==> config.mk <==
export PLATFORM = asap7
export DESIGN_NAME = fetch_unit
export DESIGN_NICKNAME = d
export VERILOG_FILES = /design/src/rtl/riscv_pkg.sv /design/src/rtl/if_id_reg.sv /design/src/rtl/fetch_unit.sv
export SDC_FILE = /design/constraint.sdc
export NUM_CORES = 1
export LEC_CHECK = 0
export ABC_CLOCK_PERIOD_IN_PS = 687
export BUFFER_PORTS_ARGS = -buffer_cell BUFx2_ASAP7_75t_R
export CORE_AREA = 0.5 0.5 15.8 16
export CORNER = WC
export CTS_CLUSTER_DIAMETER = 25
export CTS_CLUSTER_SIZE = 20
export DETAILED_ROUTE_END_ITERATION = 8
export DIE_AREA = 0 0 16.3 16.5
export PLACE_DENSITY = 0.83
export SYNTH_ARGS = -nofsm -noshare
export SYNTH_HDL_FRONTEND = slang
export SYNTH_SLANG_ARGS = --single-unit
export TNS_END_PERCENT = 20
==> constraint.sdc <==
# times in ps, capacitances in fF
create_clock -name clk -period 687 [get_ports clk]
set_clock_uncertainty 20 [all_clocks]
set_input_delay 137.4 -clock clk [delete_from_list [all_inputs] [get_ports clk]]
set_output_delay 137.4 -clock clk [all_outputs]
set_load 1 [all_outputs]
==> src/rtl/riscv_pkg.sv <==
// Shared types and constants for the RISC-V pipeline stages.
package riscv_pkg;

    localparam int XLEN = 32;

    localparam logic [XLEN-1:0] NOP_INSTR = 32'h0000_0013;
    localparam logic [XLEN-1:0] RESET_PC  = 32'h0000_0000;

    typedef struct packed {
        logic [XLEN-1:0] instr;
        logic [XLEN-1:0] pc;
        logic [XLEN-1:0] pc_plus4;
        logic            valid;
    } if_id_t;

endpackage

==> src/rtl/if_id_reg.sv <==
// Pipeline register with reset > flush > stall > load priority.
// A flush inserts a bubble but keeps the PC fields, so later stages still see a sane PC.
module if_id_reg
    import riscv_pkg::*;
#(
    parameter logic [XLEN-1:0] BUBBLE_INSTR = riscv_pkg::NOP_INSTR
) (
    input  logic   clk,
    input  logic   reset,
    input  logic   flush,
    input  logic   stall,
    input  if_id_t d,
    output if_id_t q
);

    always_ff @(posedge clk) begin
        if (reset) begin
            q.instr    <= BUBBLE_INSTR;
            q.pc       <= '0;
            q.pc_plus4 <= '0;
            q.valid    <= 1'b0;
        end else if (flush) begin
            q.instr <= BUBBLE_INSTR;
            q.valid <= 1'b0;
        end else if (!stall) begin
            q <= d;
        end
    end

endmodule

==> src/rtl/fetch_unit.sv <==
// Instruction-fetch stage: PC register, next-PC selection, IF/ID register,
// out-of-range and misaligned-redirect detection, delivered-instruction counter.
module fetch_unit
    import riscv_pkg::*;
#(
    parameter logic [31:0] RESET_PC   = riscv_pkg::RESET_PC,
    parameter int          IMEM_WORDS = 64,
    parameter logic [31:0] NOP_INSTR  = riscv_pkg::NOP_INSTR
) (
    input  logic        clk,
    input  logic        reset,
    output logic [31:0] imem_addr,
    input  logic [31:0] imem_rd,
    input  logic        stall_f,
    input  logic        stall_d,
    input  logic        flush_d,
    input  logic        redirect,
    input  logic [31:0] redirect_pc,
    output logic [31:0] instr_d,
    output logic [31:0] pc_d,
    output logic [31:0] pc_plus4_d,
    output logic        valid_d,
    output logic        misalign_err,
    output logic        oob_err,
    output logic [31:0] fetch_count
);

    localparam logic [XLEN-3:0] IMEM_LIMIT = (XLEN-2)'(IMEM_WORDS);

    logic [XLEN-1:0] pc_f;
    logic [XLEN-1:0] pc_f_plus4;
    logic            in_range;
    logic            bubble;
    logic            load;
    if_id_t          if_id_next;
    if_id_t          if_id_q;

    assign imem_addr  = pc_f;
    assign pc_f_plus4 = pc_f + 32'd4;
    assign in_range   = pc_f[XLEN-1:2] < IMEM_LIMIT;

    // A redirect squashes the instruction fetched down the wrong path.
    assign bubble = flush_d || redirect;
    assign load   = !bubble && !stall_d;

    always_comb begin
        if_id_next.instr    = in_range ? imem_rd : NOP_INSTR;
        if_id_next.pc       = pc_f;
        if_id_next.pc_plus4 = pc_f_plus4;
        if_id_next.valid    = in_range;
    end

    always_ff @(posedge clk) begin
        if (reset) begin
            pc_f <= RESET_PC;
        end else if (redirect) begin
            pc_f <= {redirect_pc[XLEN-1:2], 2'b00};
        end else if (!stall_f) begin
            pc_f <= pc_f_plus4;
        end
    end

    // Error flags are sticky until reset; the counter tracks only real instructions.
    always_ff @(posedge clk) begin
        if (reset) begin
            misalign_err <= 1'b0;
            oob_err      <= 1'b0;
            fetch_count  <= '0;
        end else begin
            if (redirect && (redirect_pc[1:0] != 2'b00)) begin
                misalign_err <= 1'b1;
            end
            if (load && !in_range) begin
                oob_err <= 1'b1;
            end
            if (load && in_range) begin
                fetch_count <= fetch_count + 32'd1;
            end
        end
    end

    if_id_reg #(
        .BUBBLE_INSTR(NOP_INSTR)
    ) u_if_id (
        .clk   (clk),
        .reset (reset),
        .flush (bubble),
        .stall (stall_d),
        .d     (if_id_next),
        .q     (if_id_q)
    );

    assign instr_d    = if_id_q.instr;
    assign pc_d       = if_id_q.pc;
    assign pc_plus4_d = if_id_q.pc_plus4;
    assign valid_d    = if_id_q.valid;

endmodule
==> impl_metrics.env, run 1 <==
export IMPL_status="completed"
export IMPL_min_period_ps=582
export IMPL_synth_area_top_cells="DFFHQNx1, BUFx2, INVx1"
export IMPL_die_x_um=16.3
export IMPL_netlist_instances=1070
export IMPL_route_vias_total=9386
export IMPL_synth_most_common_cell="INVx1"
export IMPL_path_clk_slew_ps=25
export IMPL_p_seq_share_pct=47.0
export IMPL_start_util_pct=53.5
export IMPL_htree_levels=4
export IMPL_fmax_mhz=1720
export IMPL_grt_pass1_vias=8645
export IMPL_reg2reg_depth=5
export IMPL_antenna_cells_inserted=0
export IMPL_synthArstFlopShare_pct=0
export IMPL_fp_dieH_um=16.5
export IMPL_r2r_end="imem_addr[31]"
export IMPL_core_area_sq_um=234
export IMPL_hold_path_class="in2reg"
export IMPL_drive_gt1_share_pct=41.0
export IMPL_grt_total_usage_pct=12.2
export IMPL_ys_ff_latch=157
export IMPL_fin_tns_setup_ps=0
export IMPL_cts_buffers=17
export IMPL_path_cells="OR5x1, OR3x1, OR3x1, OR3x1, AO32x1"
export IMPL_drt_pre_antenna_iters=4
export IMPL_cts_sinks=157
export IMPL_post_dp_cell_area_sq_um=135
export IMPL_yosysWarnings=1
export IMPL_slew_viol_final=0
export IMPL_finalInstanceArea_sq_um=140
export IMPL_hold_depth=3
export IMPL_cp_end_kind="register"
export IMPL_synthTopCellsByCount="INVx1, BUFx2, DFFHQNx1, AND3x1, AND2x2"
export IMPL_multi_input_area_sq_um=60.2
export IMPL_drv_cap=0
export IMPL_power_density_nw_per_um2=3470
export IMPL_r2r_start="imem_addr[2]"
export IMPL_dp_hpwl_mm=1.96
export IMPL_root_buffer="BUFx4"
export IMPL_cts_max_path_buffers=2
export IMPL_gp_congestion=0.572
export IMPL_slew_headroom_pct=19.9
export IMPL_hold_viol=0
export IMPL_post_cts_resized=0
export IMPL_dieArea_sq_um=269
export IMPL_tightest_slew_ps=256
export IMPL_critPathKind="reg2reg"
export IMPL_num_io_pins=233
export IMPL_rrSetupSlack_ps=105
export IMPL_critPathMaxFanout=12
export IMPL_drt_initial_drc_count=217
export IMPL_ir_worst_vdd_v=0.00163
export IMPL_pwr_share_comb_pct=11.4
export IMPL_arrival_ps=675
export IMPL_clk_latency_ps=126
export IMPL_sw_frac_of_total_pct=23.9
export IMPL_p_leak_nw=1880
export IMPL_grt_setup_unrepaired="false"
export IMPL_drc=0
export IMPL_cp_start_kind="register"
export IMPL_grt_pass1_wl_mm=4.20
export IMPL_area_growth_pct=11.7
export IMPL_cts_tree="built"
export IMPL_cp_required_ps=780
export IMPL_p_clk_share_pct=41.7
export IMPL_final_nets=1240
export IMPL_cts_hold_buf=0
export IMPL_hold_start="redirect_pc[18]"
export IMPL_synth_top_area_share_pct=36.5
export IMPL_routedWlPerCell_um=2.09
export IMPL_whs_endpoint="imem_addr[18]"
export IMPL_syn_area_sq_um=125
export IMPL_drt_total_wl_mm=2.71
export IMPL_ant_nets=0
export IMPL_crit_path_top_delay_cell="OR5x1"
export IMPL_synth_top_flop_cell="DFFHQNx1"
export IMPL_cts_setup_buffers=0
export IMPL_switchingPower_uw=116
export IMPL_grt_max_degree=83
export IMPL_port_buffers=226
export IMPL_rows=57
export IMPL_fin_crit_sh_pct=84.8
export IMPL_cp_common_cell="OR3x1"
export IMPL_p_int_uw=368
export IMPL_via_per_inst=7.24
export IMPL_avgSynthCellArea_sq_um=0.117
export IMPL_fill_cells=1211
export IMPL_yosysTopAreaCell="DFFHQNx1"
export IMPL_netlist_cell_type_count=34
export IMPL_ys_seq_area_share_pct=36.5
export IMPL_finalSetupViolations=0
export IMPL_grt_overflow=0
export IMPL_cpPeakStageDelay_ps=128
export IMPL_seqCellArea_sq_um=45.8
## critical path: cells and delay by family, from the launching register on
family          cells  cell delay (ps)
simple gates        4              383
flops               1              115
compound gates      1               48
## how the worst max path moves through the flow
stage,cells after the start,slack (ps),from,endpoint
2_1_floorplan,7,161,redirect,fetch_count[30]
3_3_place_gp,5,127,imem_addr[2],imem_addr[31]
3_5_place_dp,5,121,imem_addr[2],imem_addr[31]
4_1_cts,5,112,imem_addr[2],imem_addr[31]
5_1_grt,5,96,imem_addr[2],imem_addr[31]
6_report,5,105,imem_addr[2],imem_addr[31]
## cells in the final DEF, fill, tap and decap left out, types with 2 or more instances in the layout
cell type	n
AOI221x1	3
BUFx6f	2
DFFHQNx1	157
TIELOx1	6
NOR2x1	37
OR5x1	14
AO21x1	39
NAND2x1	56
OAI21x1	15
BUFx24	2
OR3x1	51
AND5x1	10
BUFx10	17
NOR3x1	5
BUFx4f	3
BUFx5	2
AND3x1	61
INVx3	5
INVx6	2
OA31x2	3
AOI21x1	3
OR4x1	34
AO31x2	8
OA21x2	51
OR2x2	13
AO22x1	9
XNOR2x2	26
OA211x2	55
AO32x1	11
INVx1	170
AND4x1	11
AO221x1	2
BUFx2	235
AND2x2	57
## layout make-up
cell class              count  share of cell area [%]
clock buffers              25                    3.53
inverters                 171                    5.36
multi-input cells         579                    43.0
flip-flops and latches    157                    32.7
repair buffers            238                    12.6
tie cells                   6                   0.187
clock inverters             6                   0.374
well taps                 114                    2.37
## logic make-up after synthesis
logic type                count (synthesis)  share of synthesized area (%)
and+or+nand+nor                         351                           25.9
buffers and inverters                   333                           15.5
AOI/OAI and AO/OA                       201                           18.6
DFF                                     157                           36.5
xor gates and xnor gates                 27                           3.46
other                                     1                         0.0349
## flip-flops by register name (all words and copies together), names as in the netlist
name and flops:
oob_err 1, misalign_err 1, imem_addr 30, fetch_count 32, u_if_id.q 93
## metrics by stage
step / setup slack (ps) / std cells / power (mW) / hold slack [ps] / utilization [%]
2_1_floorplan: 161 / 1075 / 0.281 / 75.1 / -
3_3_place_gp: 127 / 1265 / 0.290 / 81.9 / 57.5
3_5_place_dp: 121 / 1265 / 0.290 / 82.6 / 57.5
4_1_cts: 112 / 1296 / 0.487 / 26.8 / 59.8
5_1_grt: 95.8 / 1296 / 0.498 / 24.9 / 59.8
6_report: 105 / 1296 / 0.486 / 30.0 / 59.8
## power groups by stage
stage | sequential (mW) | combinational (mW) | clock, mW
floorplan | 0.233 | 0.0472 | 0
global placement | 0.235 | 0.0549 | 0
detailed placement | 0.235 | 0.0551 | 0
CTS | 0.228 | 0.0553 | 0.204
global route | 0.228 | 0.0581 | 0.211
finish | 0.228 | 0.0553 | 0.202
## routing by layer
metal / global-route usage, % / vias to the layer above / wire, um
M1: - / 3670 / -
M2: 27.2 / 4854 / 965
M3: 24.8 / 708 / 1340
M4: 4.27 / 154 / 302
M5: 3.15 / 0 / 97
M6: 0 / 0 / 0
M7: 0 / - / 0
(Power assumes the default switching activity.)
==> run 2, diff against run 1 <==
- ABC_CLOCK_PERIOD_IN_PS: 687 -> 510
- CORE_AREA: 0.5 0.5 15.8 16 -> 0.5 0.5 16.5 16.7
- DIE_AREA: 0 0 16.3 16.5 -> 0 0 17 17.2
- PLACE_DENSITY: 0.83 -> 0.8
- clock period: 687 -> 510 ps (I/O delays scaled with it)
==> run 2 against run 1 <==
  * Sequential cell count is the same
  * Global-route usage down 0.67 points
  * Routed wire length grew 3.6%
  * Sequential power rose by 33%
  * Combinational power up 48%
  * Critical path type unchanged
==> impl_metrics.env, run 2 (synthesis gave the netlist of run 1 again) <==
export IMPL_antenna_cells_inserted=0
export IMPL_cp_start_kind="register"
export IMPL_regMostFlops="u_if_id.q"
export IMPL_start_util_pct=49.4
export IMPL_dp_hpwl_mm=2.06
export IMPL_dieArea_sq_um=292
export IMPL_cts_setup_buffers=0
export IMPL_power_density_nw_per_um2=4560
export IMPL_via_per_inst=7.23
export IMPL_tightest_slew_ps=256
export IMPL_pwr_share_comb_pct=12.2
export IMPL_total_power_uw=667
export IMPL_grt_pass1_wl_mm=4.37
export IMPL_p_leak_nw=1960
export IMPL_crit_path_top_delay_cell="OR5x1"
export IMPL_path_cells="OR5x1, OR3x1, BUFx3, OR2x2, XNOR2x2, OA211x2"
export IMPL_drt_pre_antenna_iters=3
export IMPL_cts_tree="built"
export IMPL_finalSetupViolations=0
export IMPL_layout_commonest_cell="BUFx2"
export IMPL_ir_worst_vdd_v=0.00216
export IMPL_drt_total_wl_mm=2.80
export IMPL_fill_cells=1353
export IMPL_final_nets=1299
export IMPL_layout_common_cells="BUFx2, INVx1, DFFHQNx1, AND3x1, AND2x2"
export IMPL_cpPeakStageDelay_ps=97
export IMPL_port_buffers=226
export IMPL_fin_crit_sh_pct=97.2
export IMPL_drive_gt1_share_pct=43.9
export IMPL_drt_initial_drc_count=216
export IMPL_slew_headroom_pct=20.0
export IMPL_fmax_mhz=2020
export IMPL_clk_latency_ps=127
export IMPL_num_io_pins=233
export IMPL_drv_cap=0
export IMPL_grt_setup_unrepaired="false"
export IMPL_root_buffer="BUFx4"
export IMPL_crit_family="simple AND/OR/NAND/NOR gates"
export IMPL_core_area_sq_um=254
export IMPL_fp_dieH_um=17.2
export IMPL_htree_levels=4
export IMPL_fin_tns_setup_ps=0
export IMPL_cp_end_kind="register"
export IMPL_ant_nets=0
export IMPL_grt_pass1_vias=9017
export IMPL_critPathKind="reg2reg"
export IMPL_p_seq_share_pct=45.6
export IMPL_p_int_uw=490
export IMPL_hold_path_class="in2reg"
export IMPL_route_vias_total=9839
export IMPL_grt_overflow=0
export IMPL_die_x_um=17
export IMPL_layout_setup_ws_ps=14.1
export IMPL_seqCellArea_sq_um=45.8
export IMPL_switchingPower_uw=175
export IMPL_grt_max_degree=83
export IMPL_slew_viol_final=0
export IMPL_path_buf_inv=1
export IMPL_min_period_ps=496
export IMPL_arrival_ps=577
export IMPL_final_core_util_pct=57.6
export IMPL_rows=59
export IMPL_hold_viol=0
export IMPL_grt_total_usage_pct=11.5
export IMPL_cts_max_path_buffers=2
export IMPL_p_clk_share_pct=42.2
export IMPL_path_clk_slew_ps=27
export IMPL_cts_buffers=17
export IMPL_post_cts_resized=0
export IMPL_critPathMaxFanout=7
export IMPL_sw_frac_of_total_pct=26.2
export IMPL_cts_sinks=157
export IMPL_area_growth_pct=16.5
export IMPL_pre_cts_ws_ps=24.6
export IMPL_drc=0
export IMPL_cp_required_ps=592
export IMPL_gp_congestion=0.567
export IMPL_largest_register_ffs=93
export IMPL_status="completed"
export IMPL_routedWlPerCell_um=2.06
export IMPL_multi_input_area_sq_um=60.2
## run 2: path summary, 6_finish.rpt
kind | from | endpoint | slack, ps | cells past startpoint
worst max-delay path | imem_addr[4] | u_if_id.q[25] | 14 | 6
worst min-delay path | redirect_pc[9] | imem_addr[9] | 10 | 2
worst max register to register | imem_addr[4] | u_if_id.q[25] | 14 | 6
worst min register to register | oob_err | oob_err | 80 | 2
## run 2: worst reg2reg max path, delay by kind of cell, from the launching register on
kind                   cells  stage delay (ps)
AND/OR/NAND/NOR            3              224
XOR/XNOR                   1               46
buffers and inverters      1               52
AO/OA/AOI/OAI              1               39
flip-flops                 1               90
## run 2: routing by layer
| layer | routed length, um | track usage [%] | vias to the layer above | part of all wire, % |
|---|---|---|---|---|
| M1 | - | - | 3790 | - |
| M4 | 298 | 3.69 | 158 | 11 |
| M5 | 102 | 3.06 | 0 | 3.6 |
| M6 | 0 | 0 | 0 | 0 |
| M7 | 0 | 0 | - | 0 |
| M2 | 1000 | 26.1 | 5148 | 36 |
| M3 | 1400 | 23.2 | 743 | 50 |
## run 2: final cells by class
cell class / instances / area share (%)
well taps: 118 / 2.35
tie cells: 6 / 0.180
multi-input cells: 579 / 41.2
clock inverters: 13 / 1.80
repair buffers: 297 / 15.1
inverters: 171 / 5.14
clock buffers: 19 / 2.90
flip-flops and latches: 157 / 31.3
## run 2: power by group through the flow
stage                     Combinational, mW  Clock [mW]  Sequential [mW]
after floorplan                      0.0632           0            0.314
after global placement               0.0799           0            0.314
after detailed placement             0.0802           0            0.314
after CTS                            0.0808       0.282            0.304
after global routing                 0.0857       0.292            0.304
final                                0.0817       0.281            0.304
## run 2: per-stage QoR
step | hold WS (ps) | std cells | instance area, sq um
final | 9.73 | 1360 | 146
after global routing | 3.20 | 1360 | 146
after CTS | 0.126 | 1351 | 145
after detailed placement | 80.2 | 1317 | 138
after global placement | 78.8 | 1317 | 138
after floorplan | 75.1 | 1075 | 126
## run 2: what timing repair did
action                                  in CTS  in global routing
hold buffers                                 2                  9
endpoints found under the setup margin       0                  0
hold endpoints to repair                     2                  9
